$ cat config.mk
export PLATFORM = ihp-sg13g2
export DESIGN_NAME = psum_bus_endpoint_flat
export DESIGN_NICKNAME = d
export VERILOG_FILES = /design/src/rtl/psum_bus_endpoint_if.sv /design/src/rtl/psum_bus_endpoint.sv /design/src/flat_wrapper.sv
export SDC_FILE = /design/constraint.sdc
export NUM_CORES = 1
export LEC_CHECK = 0
export ABC_AREA = 1
export BUFFER_PORTS_ARGS = -buffer_cell sg13g2_buf_2
export CAP_MARGIN = 20
export CORE_UTILIZATION = 59
export DETAILED_ROUTE_END_ITERATION = 12
export GPL_ROUTABILITY_DRIVEN = 0
export PLACE_DENSITY = 0.92
export SLEW_MARGIN = 20
export SYNTH_ARGS = -nofsm -noshare
export SYNTH_HDL_FRONTEND = slang
export SYNTH_SLANG_ARGS = --single-unit
$ cat constraint.sdc
create_clock -name clk -period 2.35 [get_ports clk]
set_input_delay 0.3525 -clock clk [delete_from_list [all_inputs] [get_ports clk]]
set_output_delay 0.3525 -clock clk [all_outputs]
set_load 0.01 [all_outputs]
$ cat src/rtl/psum_bus_endpoint_if.sv
// psum_bus_endpoint_if: bundles the GLB-side and psum-bus-side handshakes of the psum bus endpoint.
//   glb_ipsum_valid/data/ready : ipsum words from the GLB into the endpoint
//   ipsum_bus, ipsum_ready_bus : ipsum words onto the shared bus (MSB = enable)
//   opsum_bus, opsum_ready_bus : opsum words from the shared bus (MSB = enable)
//   glb_opsum_valid/data/ready : opsum words from the endpoint back to the GLB
//   slave modport = endpoint side, master modport = environment side
interface psum_bus_endpoint_if #(
    parameter int DATA_SIZE = 16,
    parameter int IPSUM_NUM = 4,
    parameter int OPSUM_NUM = 4
);
    logic                              glb_ipsum_valid;
    logic [IPSUM_NUM*DATA_SIZE-1:0]    glb_ipsum_data;
    logic                              glb_ipsum_ready;
    logic [IPSUM_NUM*DATA_SIZE:0]      ipsum_bus;
    logic                              ipsum_ready_bus;
    logic [OPSUM_NUM*DATA_SIZE:0]      opsum_bus;
    logic                              opsum_ready_bus;
    logic                              glb_opsum_valid;
    logic [OPSUM_NUM*DATA_SIZE-1:0]    glb_opsum_data;
    logic                              glb_opsum_ready;

    modport slave (
        input  glb_ipsum_valid, glb_ipsum_data, ipsum_ready_bus, opsum_bus, glb_opsum_ready,
        output glb_ipsum_ready, ipsum_bus, opsum_ready_bus, glb_opsum_valid, glb_opsum_data
    );

    modport master (
        output glb_ipsum_valid, glb_ipsum_data, ipsum_ready_bus, opsum_bus, glb_opsum_ready,
        input  glb_ipsum_ready, ipsum_bus, opsum_ready_bus, glb_opsum_valid, glb_opsum_data
    );
endinterface

$ cat src/rtl/psum_bus_endpoint.sv
// psum_bus_endpoint: bus-side endpoint of the psum network, GLB ipsum -> ipsum_bus and opsum_bus -> GLB, per-tile counted.
//   clk          : clock
//   rst          : synchronous active-low reset
//   set_info     : latch cfg_num_psum into cfg_reg (IDLE only)
//   cfg_num_psum : words to send and receive per tile
//   start        : begin tile (IDLE only)
//   busy         : tile in progress
//   done         : one-cycle tile-complete pulse
//   bus          : handshake bundle (slave side), see psum_bus_endpoint_if
module psum_bus_endpoint #(
    parameter int DATA_SIZE  = 16,
    parameter int IPSUM_NUM  = 4,
    parameter int OPSUM_NUM  = 4,
    parameter int FIFO_DEPTH = 4
) (
    input  logic                      clk,
    input  logic                      rst,
    input  logic                      set_info,
    input  logic [15:0]               cfg_num_psum,
    input  logic                      start,
    output logic                      busy,
    output logic                      done,
    psum_bus_endpoint_if.slave        bus
);
    localparam int IW = IPSUM_NUM * DATA_SIZE;
    localparam int OW = OPSUM_NUM * DATA_SIZE;
    localparam int AW = $clog2(FIFO_DEPTH);

    typedef enum logic [1:0] {IDLE, RUN, DONE} state_t;

    state_t        state;
    logic [15:0]   cfg_reg;
    logic [15:0]   in_cnt;
    logic [15:0]   rx_cnt;
    logic [IW-1:0] tx_mem [FIFO_DEPTH];
    logic [OW-1:0] rx_mem [FIFO_DEPTH];
    logic [AW:0]   tx_wp;
    logic [AW:0]   tx_rp;
    logic [AW:0]   rx_wp;
    logic [AW:0]   rx_rp;
    logic [AW:0]   tx_lvl;
    logic [AW:0]   rx_lvl;
    logic          run;
    logic          tx_empty;
    logic          tx_full;
    logic          rx_empty;
    logic          rx_full;
    logic          tx_push;
    logic          tx_pop;
    logic          rx_push;
    logic          rx_pop;
    logic          tx_drain;
    logic          rx_drain;
    logic          finish;

    assign run      = state == RUN;
    assign tx_lvl   = tx_wp - tx_rp;
    assign rx_lvl   = rx_wp - rx_rp;
    assign tx_empty = tx_lvl == '0;
    assign rx_empty = rx_lvl == '0;
    // occupancy equal to depth only when the wrap bits differ and the index bits match
    assign tx_full  = tx_lvl == (AW+1)'(FIFO_DEPTH);
    assign rx_full  = rx_lvl == (AW+1)'(FIFO_DEPTH);

    assign bus.glb_ipsum_ready = run && !tx_full && in_cnt < cfg_reg;
    assign bus.ipsum_bus       = tx_empty ? '0 : {1'b1, tx_mem[tx_rp[AW-1:0]]};
    assign bus.opsum_ready_bus = run && !rx_full && rx_cnt < cfg_reg;
    assign bus.glb_opsum_valid = !rx_empty;
    assign bus.glb_opsum_data  = rx_empty ? '0 : rx_mem[rx_rp[AW-1:0]];

    assign tx_push = bus.glb_ipsum_valid && bus.glb_ipsum_ready;
    assign tx_pop  = !tx_empty && bus.ipsum_ready_bus;
    assign rx_push = bus.opsum_bus[OW] && bus.opsum_ready_bus;
    assign rx_pop  = !rx_empty && bus.glb_opsum_ready;

    // A FIFO counts as drained if it is empty or its last word leaves this cycle;
    // with both counts at cfg_reg no further push can arrive, so the tile ends
    // the cycle right after the final word is handed on.
    assign tx_drain = tx_empty || (tx_lvl == (AW+1)'(1) && tx_pop);
    assign rx_drain = rx_empty || (rx_lvl == (AW+1)'(1) && rx_pop);
    assign finish   = in_cnt == cfg_reg && rx_cnt == cfg_reg && tx_drain && rx_drain;

    always_ff @(posedge clk) begin
        if (tx_push) tx_mem[tx_wp[AW-1:0]] <= bus.glb_ipsum_data;
        if (rx_push) rx_mem[rx_wp[AW-1:0]] <= bus.opsum_bus[OW-1:0];
    end

    always_ff @(posedge clk) begin
        if (!rst) begin
            tx_wp <= '0;
            tx_rp <= '0;
            rx_wp <= '0;
            rx_rp <= '0;
        end else begin
            tx_wp <= tx_wp + (AW+1)'(tx_push);
            tx_rp <= tx_rp + (AW+1)'(tx_pop);
            rx_wp <= rx_wp + (AW+1)'(rx_push);
            rx_rp <= rx_rp + (AW+1)'(rx_pop);
        end
    end

    always_ff @(posedge clk) begin
        if (!rst) begin
            state   <= IDLE;
            cfg_reg <= '0;
            in_cnt  <= '0;
            rx_cnt  <= '0;
            busy    <= 1'b0;
            done    <= 1'b0;
        end else begin
            in_cnt <= in_cnt + 16'(tx_push);
            rx_cnt <= rx_cnt + 16'(rx_push);
            case (state)
                IDLE: begin
                    if (set_info) cfg_reg <= cfg_num_psum;
                    if (start) begin
                        in_cnt <= '0;
                        rx_cnt <= '0;
                        state  <= cfg_reg != '0 ? RUN : DONE;
                        busy   <= cfg_reg != '0;
                        done   <= cfg_reg == '0;
                    end
                end
                RUN: begin
                    if (finish) begin
                        state <= DONE;
                        busy  <= 1'b0;
                        done  <= 1'b1;
                    end
                end
                default: begin
                    state <= IDLE;
                    done  <= 1'b0;
                end
            endcase
        end
    end
endmodule
$ cat src/flat_wrapper.sv
// flat-port wrapper written by rule: the top's interface ports become plain ports
module psum_bus_endpoint_flat 
#(
    parameter int DATA_SIZE  = 16,
    parameter int IPSUM_NUM  = 4,
    parameter int OPSUM_NUM  = 4,
    parameter int FIFO_DEPTH = 4
)
  (clk, rst, set_info, cfg_num_psum, start, busy, done, bus_glb_ipsum_valid, bus_glb_ipsum_data, bus_ipsum_ready_bus, bus_opsum_bus, bus_glb_opsum_ready, bus_glb_ipsum_ready, bus_ipsum_bus, bus_opsum_ready_bus, bus_glb_opsum_valid, bus_glb_opsum_data);
  psum_bus_endpoint_if #(.DATA_SIZE(DATA_SIZE), .IPSUM_NUM(IPSUM_NUM), .OPSUM_NUM(OPSUM_NUM)) bus_i ();
  input  logic clk;
  input  logic rst;
  input  logic set_info;
  input  logic [15:0] cfg_num_psum;
  input  logic start;
  output logic busy;
  output logic done;
  input wire logic [$bits(bus_i.glb_ipsum_valid)-1:0] bus_glb_ipsum_valid;
  input wire logic [$bits(bus_i.glb_ipsum_data)-1:0] bus_glb_ipsum_data;
  input wire logic [$bits(bus_i.ipsum_ready_bus)-1:0] bus_ipsum_ready_bus;
  input wire logic [$bits(bus_i.opsum_bus)-1:0] bus_opsum_bus;
  input wire logic [$bits(bus_i.glb_opsum_ready)-1:0] bus_glb_opsum_ready;
  output wire logic [$bits(bus_i.glb_ipsum_ready)-1:0] bus_glb_ipsum_ready;
  output wire logic [$bits(bus_i.ipsum_bus)-1:0] bus_ipsum_bus;
  output wire logic [$bits(bus_i.opsum_ready_bus)-1:0] bus_opsum_ready_bus;
  output wire logic [$bits(bus_i.glb_opsum_valid)-1:0] bus_glb_opsum_valid;
  output wire logic [$bits(bus_i.glb_opsum_data)-1:0] bus_glb_opsum_data;
  assign bus_i.glb_ipsum_valid = bus_glb_ipsum_valid;
  assign bus_i.glb_ipsum_data = bus_glb_ipsum_data;
  assign bus_i.ipsum_ready_bus = bus_ipsum_ready_bus;
  assign bus_i.opsum_bus = bus_opsum_bus;
  assign bus_i.glb_opsum_ready = bus_glb_opsum_ready;
  assign bus_glb_ipsum_ready = bus_i.glb_ipsum_ready;
  assign bus_ipsum_bus = bus_i.ipsum_bus;
  assign bus_opsum_ready_bus = bus_i.opsum_ready_bus;
  assign bus_glb_opsum_valid = bus_i.glb_opsum_valid;
  assign bus_glb_opsum_data = bus_i.glb_opsum_data;
  psum_bus_endpoint #(.DATA_SIZE(DATA_SIZE), .IPSUM_NUM(IPSUM_NUM), .OPSUM_NUM(OPSUM_NUM), .FIFO_DEPTH(FIFO_DEPTH)) u_core (.clk(clk), .rst(rst), .set_info(set_info), .cfg_num_psum(cfg_num_psum), .start(start), .busy(busy), .done(done), .bus(bus_i));
endmodule
Word-level counts from Yosys, hierarchy flattened
Memory sizes are Yosys's and may differ from the RTL's. A register that Yosys moved wholly into a read port is not among the register bits. Index checks and enable logic that the tools add are counted.

Memories kept: 2. Flip-flop bits (word level): 64. Logic and storage cells: 81. Output and inout bits: 134. Bits in writable memories: 512. Bits of input ports: 152.

Memories: u_core.rx_mem (depth 4, bits a word 64, read ports 1, clocked after memory_dff 1, write ports 1, RTL line psum_bus_endpoint.sv:36) `logic [OW-1:0] rx_mem [FIFO_DEPTH];`; u_core.tx_mem (depth 4, bits a word 64, read ports 1, clocked after memory_dff 1, write ports 1, RTL line psum_bus_endpoint.sv:35) `logic [IW-1:0] tx_mem [FIFO_DEPTH];`.

$add $sub $neg: 8. Equality and inequality tests: 9. $lt $le $gt $ge: 2. Muxes and demuxes: 22. Reductions and logical operators: 28.

Operator list (number): 65-bit two-way mux (1); 16-bit two-way mux (4); 64-bit two-way mux (1); 16-bit by 1-bit adder with 16-bit output (2); 16-bit equality test (2); 16-bit < comparator (2); 16-bit zero test (1); 16-bit nonzero test (1); 1-bit logical AND (13); 3-bit by 1-bit adder with 3-bit output (4); 2-bit two-way mux (5); 1-bit two-way mux (8); 3-bit by 1-bit equality test with 1-bit output (second input constant) (2); 3-bit equality test (second input constant) (2); 3-bit zero test (2); 3-bit subtractor (2); 1-bit zero test (4); 2-bit inequality test (second input constant) (2); 1-bit case mux with 2 select lines (2); 2-bit case mux with 2 select lines (1); 2-bit AND reduction (2); 3-bit AND reduction (1); 2-bit by 1-bit equality test with 1-bit output (second input constant) (1); 2-bit zero test (1); 2 further kinds (3).

Longest topological paths before layout
Gate-level depths: netlist of the first run.

Depth after elaboration: 10. Mapped depth: 22. Mapped depth without buffers: 21.

Worst setup path after synthesis of the first run
Ideal clock, no wire load.

Path kind: register to register. Start: register u_core.rx_wp[1]. End: register u_core.rx_cnt[14]. Stages on the path, launching flop included: 17. Library setup time: 0.118 ns. Path buffers: 2. Setup slack: 0.357 ns. Period minus slack after synthesis: 1.993 ns. Arrival time: 1.874 ns. Path through: dfrbpq_1 buf_8 xor2_1 nor2_1 a21oi_2 xor2_1 inv_2 a21oi_2 nand4_1 nor3_2 nand4_1 buf_4 nor3_2 nand4_1 nor3_2 nand3_1 nor2b_2.

Cells in the longest elaborated chain, start to end: 9.

RTL lines: start: declaration (RTL line psum_bus_endpoint.sv:39) `logic [AW:0] rx_wp;`; start signal: assignment (RTL line psum_bus_endpoint.sv:97) `rx_wp <= rx_wp + (AW+1)'(rx_push);`; 3-bit subtractor (*) (RTL line psum_bus_endpoint.sv:58) `assign rx_lvl = rx_wp - rx_rp;`; 3-bit equality test (*) (RTL line psum_bus_endpoint.sv:63) `assign rx_full = rx_lvl == (AW+1)'(FIFO_DEPTH);`; 1-bit zero test (*) (RTL line psum_bus_endpoint.sv:67) `assign bus.opsum_ready_bus = run && !rx_full && rx_cnt < cfg_reg;`; 1-bit logical AND (*) (2 in a row) (RTL line psum_bus_endpoint.sv:67); 1-bit logical AND (*) (RTL line psum_bus_endpoint.sv:73) `assign rx_push = bus.opsum_bus[OW] && bus.opsum_ready_bus;`; 16-bit by 1-bit adder with 16-bit output (*) (RTL line psum_bus_endpoint.sv:112) `rx_cnt <= rx_cnt + 16'(rx_push);`; 16-bit two-way mux (RTL line psum_bus_endpoint.sv:116) `if (start) begin`; 16-bit two-way mux (*) (RTL line psum_bus_endpoint.sv:113) `case (state)`; end signal: assignment (RTL line psum_bus_endpoint.sv:112); end: declaration (RTL line psum_bus_endpoint.sv:34) `logic [15:0] rx_cnt;`.

Mark *: on every way between the ends. The rest lies on a longest branch, timed or not. A chain may end at the register's enable or synchronous reset.

Worst setup path in the final report of the first run
Start: register u_core.cfg_reg[15]. End: register u_core.rx_cnt[14].

Cells in the longest elaborated chain, start to end: 6.

RTL lines: start: declaration (RTL line psum_bus_endpoint.sv:32) `logic [15:0] cfg_reg;`; start signal: assignment (RTL line psum_bus_endpoint.sv:115) `if (set_info) cfg_reg <= cfg_num_psum;`; 16-bit < comparator (*) (RTL line psum_bus_endpoint.sv:67); 1-bit logical AND (*) (RTL line psum_bus_endpoint.sv:67); 1-bit logical AND (*) (RTL line psum_bus_endpoint.sv:73); 16-bit by 1-bit adder with 16-bit output (*) (RTL line psum_bus_endpoint.sv:112); 16-bit two-way mux (RTL line psum_bus_endpoint.sv:116); 16-bit two-way mux (*) (RTL line psum_bus_endpoint.sv:113).

Marked as above.

==> impl_metrics.yaml, run 1 <==
synth:
  syn_area_per_cell_um2: 15.9
  synth_ff_type: "dfrbpq_1"
  synth-seq-cells: 575
  synth_top_cell_by_area: "dfrbpq_1"
  synthDistinctLibCells: 29
  synth_top_area_share_pct: 56.3
  synth.most_common_cell: "o21ai_1"
  synth_cells: 3154
  ys_seq_area_share_pct: 56.3
  netlist_top_cells_count: "o21ai_1, nand2_1, dfrbpq_1, inv_1, a21oi_1"
  syn_area_mm2: 0.0500
  yosysWarningCount: 1
  ys_top_cells_by_area: "dfrbpq_1, o21ai_1, nand2_1, a21oi_1, mux2_1"
sta:
  timing.final.hold_violations: 0
  max_freq_mhz: 437
  setup_ws_ns: 0.0615
  worstMarginPinSlew_ns: 0.418
  slew_viol_final: 0
  fin_worst_skew_ns: 0.0107
  finalCritPeriodShare_pct: 97.4
  whs_ns: 0.252
  min_period_ns: 2.29
  setup_viol: 0
  rsz0062_at_grt: "true"
  slew_headroom_pct: 83.3
  drv_fanout: 1
placed_design:
  pre_cts_slack_ns: 0.141
  dp_hpwl_mm: 77.9
  placed_cells: 4122
  io_buffer_count: 285
clock_tree:
  ctsHoldBuffers: 0
  cts_sinks: 575
  root_buffer: "buf_16"
  insertion_delay_ns: 0.33
  cts_buffer_depth: 3
  cts_max_level: 4
  cts_tree: "done"
  numCtsBuffers: 89
  clk_pin_slew_worst_paths_ns: 0.02
finish:
  fin_util_pct: 74.8
  antenna_cells: 0
  finalNetCount: 4377
  area_delta_synth_final_pct: 24.8
  final_cells: 4232
  drive_above_1_share_pct: 12.2
grt:
  grt_pass1_vias: 24800
  top_usage_layer: "Metal2"
  grt_max_degree: 17
  grt.total_usage_pct: 13.6
  use_metal4_pct: 1.24
  grt-ovfl-total: 0
  metal3_usage_pct: 19.0
  grt_first_pass_wirelength_mm: 174
  antenna_found_initial: 0
  use_metal2_pct: 36.2
floorplan:
  ios: 286
  core_mm2: 0.0834
  initial_core_util_pct: 59.9
  die_w_um: 326
  rows: 76
  dieArea_mm2: 0.106
  taps: 0
  die_y_um: 326
hold_path:
  hold_depth: 3
  worstHoldPathType: "in -> reg"
  hold_path.startpoint: "cfg_num_psum[8]"
  min_to: "u_core.cfg_reg[8]"
setup_path:
  startpoint_type: "flip-flop"
  reg2reg_from: "u_core.cfg_reg[15]"
  rr_worst_depth: 18
  crit_fanout: 5
  worstPathArrival_ns: 2.49
  reg2reg_to: "u_core.rx_cnt[14]"
  path_class: "reg -> reg"
  ff2ff_setup_slack_ns: 0.06
  critPathCaptureType: "flip-flop"
  worst_ep_required_time_ns: 2.55
power:
  power_per_cell_area_mw_per_mm2: 516
  power.leakage_nw: 1800
  irDropWorstVdd_v: 0.0124
  finalPower_mw: 32.2
job:
  maxCapViolations: 0
routing:
  drtIter0Drc: 2030
  drc: 0
  dr.pass1.iters: 5
  dr_total_vias: 25700
  viasPerCell: 6.07
  wl_per_cell_um: 27.1
  ant_nets: 0
  drt-total-wl_mm: 115
status:
  failed_checks: "max-fanout violations"
  status: "finished, violations left"
final cells by class:
| class | instances | area [µm²] |
|---|---|---|
| timing repair buffer | 651 | 5680 |
| clock buffer | 97 | 4400 |
| inverter | 330 | 1820 |
| clock inverter | 1 | 5.44 |
| multi-input combinational | 2003 | 18200 |
| sequential | 575 | 28200 |
| fill | 3206 | 21000 |
| tie | 575 | 4170 |
power breakdown:
| group | internal, mW | total, mW | switching [mW] |
|---|---|---|---|
| Combinational | 2.68 | 6.33 | 3.64 |
| Sequential | 16.1 | 16.9 | 0.796 |
| Clock | 5.99 | 8.99 | 3.00 |
cells by family (layout without fill, tap and decap cells):
family,after synthesis,after routing,share of synthesized area (%)
AND/OR/NAND/NOR,868,868,13.2
AO/OA/AOI/OAI,993,993,18.1
other,1,575,0.0145
multiplexers,128,128,4.64
buffers and inverters,575,1079,7.38
flip-flops,575,575,56.3
XOR/XNOR,14,14,0.406
per-layer routing:
metal,vias up,wire length [µm]
Metal5,-,55
Metal2,11900,60300
Metal4,11,9610
Metal1,12400,-
Metal3,1422,44600
how the worst max path moves through the flow:
stage | start | to | slack, ns | cells past startpoint
3_5_place_dp | u_core.rx_rp[0] | bus_glb_opsum_data[28] | 0.14 | 10
3_3_place_gp | u_core.rx_rp[0] | bus_glb_opsum_data[28] | 0.24 | 10
2_1_floorplan | u_core.rx_wp[1] | u_core.rx_cnt[14] | 0.36 | 16
4_1_cts | u_core.rx_rp[1] | bus_glb_opsum_data[20] | 0.006 | 10
5_1_grt | u_core.cfg_reg[15] | u_core.rx_mem[3][23] | -0.08 | 15
6_report | u_core.cfg_reg[15] | u_core.rx_cnt[14] | 0.06 | 18
layout by cell type (no fill, tap or decap):
cell type,instances
inv_4,1
o21ai_1,688
nor4_1,7
nand2b_1,9
a21oi_1,294
a22oi_1,8
dfrbpq_1,571
nor3_2,7
tiehi,575
and3_2,1
nand2_2,5
nand3_1,9
nor3_1,34
nor2_1,190
a21oi_2,3
dfrbpq_2,4
inv_2,10
buf_1,265
and2_2,1
nor2b_2,1
nor2_2,1
xor2_1,6
buf_8,12
nand3b_1,1
inv_1,320
xnor2_1,8
nor2b_1,9
buf_2,360
and2_1,6
nand4_1,10
nor4_2,1
buf_16,97
mux2_1,128
buf_4,14
nand2_1,576
critical path, cell delays in order, from the launching register on:
cell	delay (ns)
dfrbpq_1	0.20
inv_1	0.10
nand2_1	0.07
o21ai_1	0.08
nor3_1	0.10
nand3_1	0.07
nand3_1	0.14
a21oi_2	0.10
nand4_1	0.20
nor3_2	0.13
nand4_1	0.12
buf_2	0.12
nor3_2	0.13
nand3_1	0.17
nor3_2	0.14
nand3_1	0.13
nand2_1	0.07
nand2_2	0.05
nor2b_2	0.04
repair_timing:
action	4_1_cts	5_1_grt
endpoints found under the setup margin	76	278
setup buffers	2	10
resized for setup	24	44
pin swaps	1	12
per-stage QoR:
stage	TNS (ns)	instance area [µm²]
after floorplan	0	54200
after global placement	0	57800
after detailed placement	0	57800
after CTS	0	62200
after global routing	-1.40	62400
final	0	62400
(Power assumes the default switching activity.)
==> run 2: changes to the inputs <==
Settings changed: CELL_PAD_IN_SITES_DETAIL_PLACEMENT set to 0, CELL_PAD_IN_SITES_GLOBAL_PLACEMENT set to 1, CORE_MARGIN set to 25, CORE_UTILIZATION 59 to 45, PLACE_DENSITY 0.92 to 0.89.
==> run 2 against run 1 <==
Effect of this change:
- utilization down 18 points
- final area up 0.26%
- hold slack worse by 0.019 ns
- the run still ends with max-fanout violations unresolved
- largest power group unchanged
- sequential power about the same
- critical endpoint unchanged
- setup slack better by 0.046 ns
- highest routed layer unchanged
- global-route usage down 4.8 points
- clock power about the same
- non-clock buffer count up 14
- power down 1.0%
- wire length down 11%
==> impl_metrics.yaml, run 2 (synthesis results as in run 1) <==
floorplan:
  rows: 87
  dieArea_mm2: 0.147
  initial_core_util_pct: 45.7
  die_w_um: 383
  ios: 286
  core_mm2: 0.109
  die_y_um: 383
  taps: 0
clock_tree:
  cts_sinks: 575
  root_buffer: "buf_16"
  cts_buffer_depth: 3
  insertion_delay_ns: 0.34
  cts_max_level: 4
  cts_tree: "done"
  clk_pin_slew_worst_paths_ns: 0.02
  numCtsBuffers: 89
sta:
  finalCritPeriodShare_pct: 95.4
  slew_viol_final: 0
  drv_fanout: 1
  setup_viol: 0
  tns_ns: 0
  max_freq_mhz: 446
  rsz0062_at_grt: "true"
  whs_ns: 0.233
  min_period_ns: 2.24
  worstMarginPinSlew_ns: 0.290
  timing.final.hold_violations: 0
  slew_headroom_pct: 88.4
  fin_worst_skew_ns: 0.0116
power:
  power_switching_mw: 7.06
  comb_power_share_pct: 19.2
  p_seq_share_pct: 52.7
  p_clk_share_pct: 28.1
  p_int_mw: 24.8
  irDropWorstVdd_v: 0.0158
  finalPower_mw: 31.9
  power_per_cell_area_mw_per_mm2: 510
  power.leakage_nw: 3260
  swShare_pct: 22.1
grt:
  antenna_found_initial: 0
  grt.total_usage_pct: 8.80
  grt_max_degree: 17
  grt_pass1_vias: 23400
  grt-ovfl-total: 0
  grt_first_pass_wirelength_mm: 156
setup_path:
  timing.critical_path.from: "u_core.cfg_reg[7]"
  reg2reg_to: "u_core.rx_cnt[14]"
  critPathSlowestCell: "dfrbpq_1"
  ff2ff_setup_slack_ns: 0.11
  startpoint_type: "flip-flop"
  crit_buf_inv: 3
  rr_worst_depth: 22
  path_delay_family: "simple AND/OR/NAND/NOR gates"
  worstPathArrival_ns: 2.46
  worst_ep_required_time_ns: 2.57
  path_depth: 22
  crit_fanout: 4
  path_class: "reg -> reg"
  reg2reg_from: "u_core.cfg_reg[7]"
  slowest_delay_ns: 0.18
  critPathCapture: "u_core.rx_cnt[14]"
  critPathCaptureType: "flip-flop"
  crit_top_cell: "nand2_1"
  worstPathCellList: "buf_1 > xor2_1 > nor2_1 > nand2_1 > nand2_1 > nor2_1 > nand2_1 > nand2_1 > nand2_1 > nand2_1 > nand4_1 > buf_2 > nor3_2 > nand4_1 > nor3_2 > buf_2 > nand3_1 > nor3_2 > nand3_1 > nand2_1 > nand2_2 > nor2b_2"
routing:
  ant_nets: 0
  metal4WireLength_mm: 1.58
  drc: 0
  wl_metal2_mm: 54.3
  dr.pass1.iters: 4
  dr_total_vias: 22700
  viasPerCell: 5.34
  drt-total-wl_mm: 101
  metal3_length_mm: 45.6
  drtIter0Drc: 935
  wl_per_cell_um: 23.9
status:
  failed_checks: "max-fanout violations"
  status: "finished, violations left"
hold_path:
  worstHoldPathType: "in -> reg"
finish:
  area_delta_synth_final_pct: 25.2
  final_cell_mix: "o21ai_1, nand2_1, tiehi"
  final_common_cell: "o21ai_1"
  ff_latch_area_mm2: 0.0282
  num-fill-cells: 6011
  finalNetCount: 4391
  drive_above_1_share_pct: 12.3
  final_cells: 4246
  multi_input_area_mm2: 0.0181
  antenna_cells: 0
placed_design:
  placed_cells: 4135
  io_buffer_count: 285
  dp_hpwl_mm: 79.3
job:
  maxCapViolations: 0
## run 2: changes by cell type in the layout (fill, tap and decap cells not counted), moves of 3 or more
cell | before | now
dfrbpq_1 | 571 | 574
inv_1 | 320 | 325
buf_2 | 360 | 369
buf_1 | 265 | 260
inv_2 | 10 | 4
dfrbpq_2 | 4 | 1
buf_4 | 14 | 23
## run 2: worst min path at each step
| stage | startpoint | to | slack, ns | cells past startpoint |
|---|---|---|---|---|
| 2_1_floorplan | u_core.rx_mem[0][0] | u_core.rx_mem[0][0] | 0.27 | 2 |
| 3_3_place_gp | u_core.rx_mem[0][12] | u_core.rx_mem[0][12] | 0.28 | 2 |
| 3_5_place_dp | u_core.tx_mem[3][54] | u_core.tx_mem[3][54] | 0.28 | 2 |
| 4_1_cts | cfg_num_psum[15] | u_core.cfg_reg[15] | 0.13 | 3 |
| 5_1_grt | cfg_num_psum[13] | u_core.cfg_reg[13] | 0.16 | 3 |
| 6_report | cfg_num_psum[13] | u_core.cfg_reg[13] | 0.23 | 3 |
## run 2: area by class of cell
cell class                 count  share of cell area [%]
sequential                   575                    45.0
multi-input combinational   2003                    29.0
timing repair buffer         665                    9.39
clock buffer                  97                    7.03
tie                          575                    6.67
inverter                     330                    2.90
clock inverter                 1                 0.00870
## run 2: tightest hold or removal path: cells and delay by family
kind	cells	cell delay (ns)
compound gates	2	0.12
buf+inv	1	0.06
## run 2: layer usage
| metal | track usage (%) | part of all wire, % | vias to the layer above |
|---|---|---|---|
| Metal5 | 0 | 0.013 | - |
| Metal4 | 0.0142 | 1.6 | 2 |
| Metal3 | 14.6 | 45 | 250 |
| Metal2 | 21.2 | 54 | 10000 |
| Metal1 | - | - | 12400 |
## run 2: stage by stage
step	util, %	cell area (µm²)	worst slack, ns
2_1_floorplan	-	54200	0.357
3_3_place_gp	52.9	57900	0.200
3_5_place_dp	53.0	57900	0.0808
4_1_cts	57.0	62400	0.0156
5_1_grt	57.2	62600	-0.0658
6_report	57.2	62600	0.108
## run 2: power groups by stage
stage | clock network (mW) | registers, mW | logic, mW
final | 8.96 | 16.8 | 6.14
after global routing | 9.40 | 17.0 | 6.90
after CTS | 9.05 | 16.8 | 6.18
after detailed placement | 0 | 16.9 | 6.12
after global placement | 0 | 16.9 | 6.00
after floorplan | 0 | 16.7 | 3.82
## run 2: timing repair
action / in CTS / in global routing
resized for setup: 27 / 33
hold buffers: 0 / 0
pin swaps: 0 / 7
setup buffers: 0 / 13
endpoints found under the setup margin: 107 / 126
==> run 3: changes to the inputs <==
Settings changed: HOLD_SLACK_MARGIN set to 0.08, REMOVE_ABC_BUFFERS set to 1.
==> run 3 against run 2 <==
Effect of this change:
- the run still ends with max-fanout violations unresolved
- final cell count shrank 0.57%
- clock skew is 0.0021 ns lower
- hold slack better by 0.0043 ns
- register-to-register slack better by 0.03 ns
- critical path type unchanged
- highest routed layer unchanged
==> impl_metrics.yaml, run 3 (synthesis results as in run 1) <==
clock_tree:
  insertion_delay_ns: 0.34
  cts_sinks: 575
  clk_pin_slew_worst_paths_ns: 0.03
  numCtsBuffers: 89
  cts_max_level: 4
  cts_buffer_depth: 3
  root_buffer: "buf_16"
  cts_tree: "done"
power:
  power_per_cell_area_mw_per_mm2: 509
  irDropWorstVdd_v: 0.0115
  power.leakage_nw: 3270
routing:
  drt-total-wl_mm: 100
  drtIter0Drc: 1021
  wl_per_cell_um: 23.7
  viasPerCell: 5.40
  dr_total_vias: 22800
  dr.pass1.iters: 5
  drc: 0
  ant_nets: 0
finish:
  final_cell_mix: "o21ai_1, nand2_1, tiehi"
  num-fill-cells: 5996
  antenna_cells: 0
  final_common_cell: "o21ai_1"
  drive_above_1_share_pct: 12.3
  area_delta_synth_final_pct: 24.7
  finalNetCount: 4367
  final_cells: 4222
  fin_util_pct: 57.0
floorplan:
  die_y_um: 383
  rows: 87
  taps: 0
  ios: 286
  initial_core_util_pct: 45.7
  core_mm2: 0.109
  dieArea_mm2: 0.147
  die_w_um: 383
grt:
  grt_first_pass_wirelength_mm: 155
  grt_max_degree: 17
  grt-ovfl-total: 0
  grt.total_usage_pct: 8.70
  grt_pass1_vias: 23300
  antenna_found_initial: 0
setup_path:
  worstPathCellList: "inv_1 > nand2_1 > nand2_1 > nand2_1 > nor3_1 > nor2_1 > nand2_1 > nand2_1 > nand2_1 > nand2_1 > nand4_1 > nor3_2 > nand4_1 > nor3_2 > nand4_1 > nor3_2 > nand3_1 > nor2b_2"
  reg2reg_to: "u_core.rx_cnt[14]"
  worstPathArrival_ns: 2.43
  critPathCaptureType: "flip-flop"
  reg2reg_from: "u_core.cfg_reg[2]"
  rr_worst_depth: 18
  ff2ff_setup_slack_ns: 0.14
  crit_fanout: 5
  crit_top_cell: "nand2_1"
  startpoint_type: "flip-flop"
  crit_buf_inv: 1
  path_delay_family: "simple AND/OR/NAND/NOR gates"
  worst_ep_required_time_ns: 2.57
  critPathSlowestCell: "nand4_1"
  slowest_delay_ns: 0.22
  path_class: "reg -> reg"
sta:
  fin_worst_skew_ns: 0.00951
  setup_viol: 0
  whs_ns: 0.237
  timing.final.hold_violations: 0
  slew_viol_final: 0
  max_freq_mhz: 453
  drv_fanout: 1
  min_period_ns: 2.21
  worstMarginPinSlew_ns: 0.350
  finalCritPeriodShare_pct: 94.0
  slew_headroom_pct: 86.0
hold_path:
  hold_depth: 3
  min_to: "u_core.cfg_reg[1]"
  worstHoldPathType: "in -> reg"
  hold_path.startpoint: "cfg_num_psum[1]"
placed_design:
  placed_cells: 4111
  dp_hpwl_mm: 78.4
  io_buffer_count: 285
status:
  status: "finished, violations left"
  failed_checks: "max-fanout violations"
job:
  maxCapViolations: 0
[run 3: cell type report]
class	count	area [µm²]	share of cell area (%)
clock inverter	1	5.44	0.00873
sequential	575	28200	45.2
multi-input combinational	2003	18200	29.1
clock buffer	97	4400	7.06
timing repair buffer	641	5610	9.00
tie	575	4170	6.69
inverter	330	1820	2.92
[run 3: worst max-delay path by stage]
stage / from / cells past startpoint / slack (ns) / end
after floorplan: u_core.tx_rp[0] / 13 / -3.23 / u_core.tx_wp[2]
after global placement: u_core.tx_rp[0] / 11 / 0.12 / bus_ipsum_bus[19]
after global routing: u_core.rx_wp[1] / 14 / -0.03 / u_core.rx_cnt[14]
after detailed placement: u_core.tx_rp[0] / 11 / 0.06 / bus_ipsum_bus[19]
final: u_core.cfg_reg[2] / 18 / 0.14 / u_core.rx_cnt[14]
after CTS: u_core.rx_rp[1] / 11 / 0.009 / bus_glb_opsum_data[42]
[run 3: worst reg2reg max path: cells and delay by family, from the launching register on]
| family | cells | stage delay, ns |
|---|---|---|
| flip-flops | 1 | 0.21 |
| AND/OR/NAND/NOR | 17 | 1.81 |
| buffers and inverters | 1 | 0.09 |
[run 3: report_power, final]
part           switching (mW)  total (mW)  internal, mW
clock network            2.97        8.96          5.99
logic                    3.33        5.99          2.66
registers               0.688        16.8          16.1
total                    6.98        31.8          24.8
[run 3: through the flow]
step	cell area, µm²	power [mW]	setup TNS, ns	setup slack [ns]
after CTS	62100	31.9	0	0.00896
after floorplan	52300	20.8	-1894.21	-3.23
after detailed placement	57700	22.9	0	0.0641
after global placement	57700	22.7	0	0.122
after global routing	62400	33.1	-0.0611	-0.0326
final	62400	31.8	0	0.142
[run 3: metal layers]
metal	GRT usage [%]	wire length (µm)
Metal5	0	17
Metal2	21.1	54300
Metal4	0.0625	1520
Metal3	14.2	44300
[run 3: timing repair]
item,in CTS,in global routing
resized for setup,25,47
setup endpoints to repair,62,147
hold buffers,0,0
setup buffers,0,13
pin swaps,0,12
gates cloned,0,0
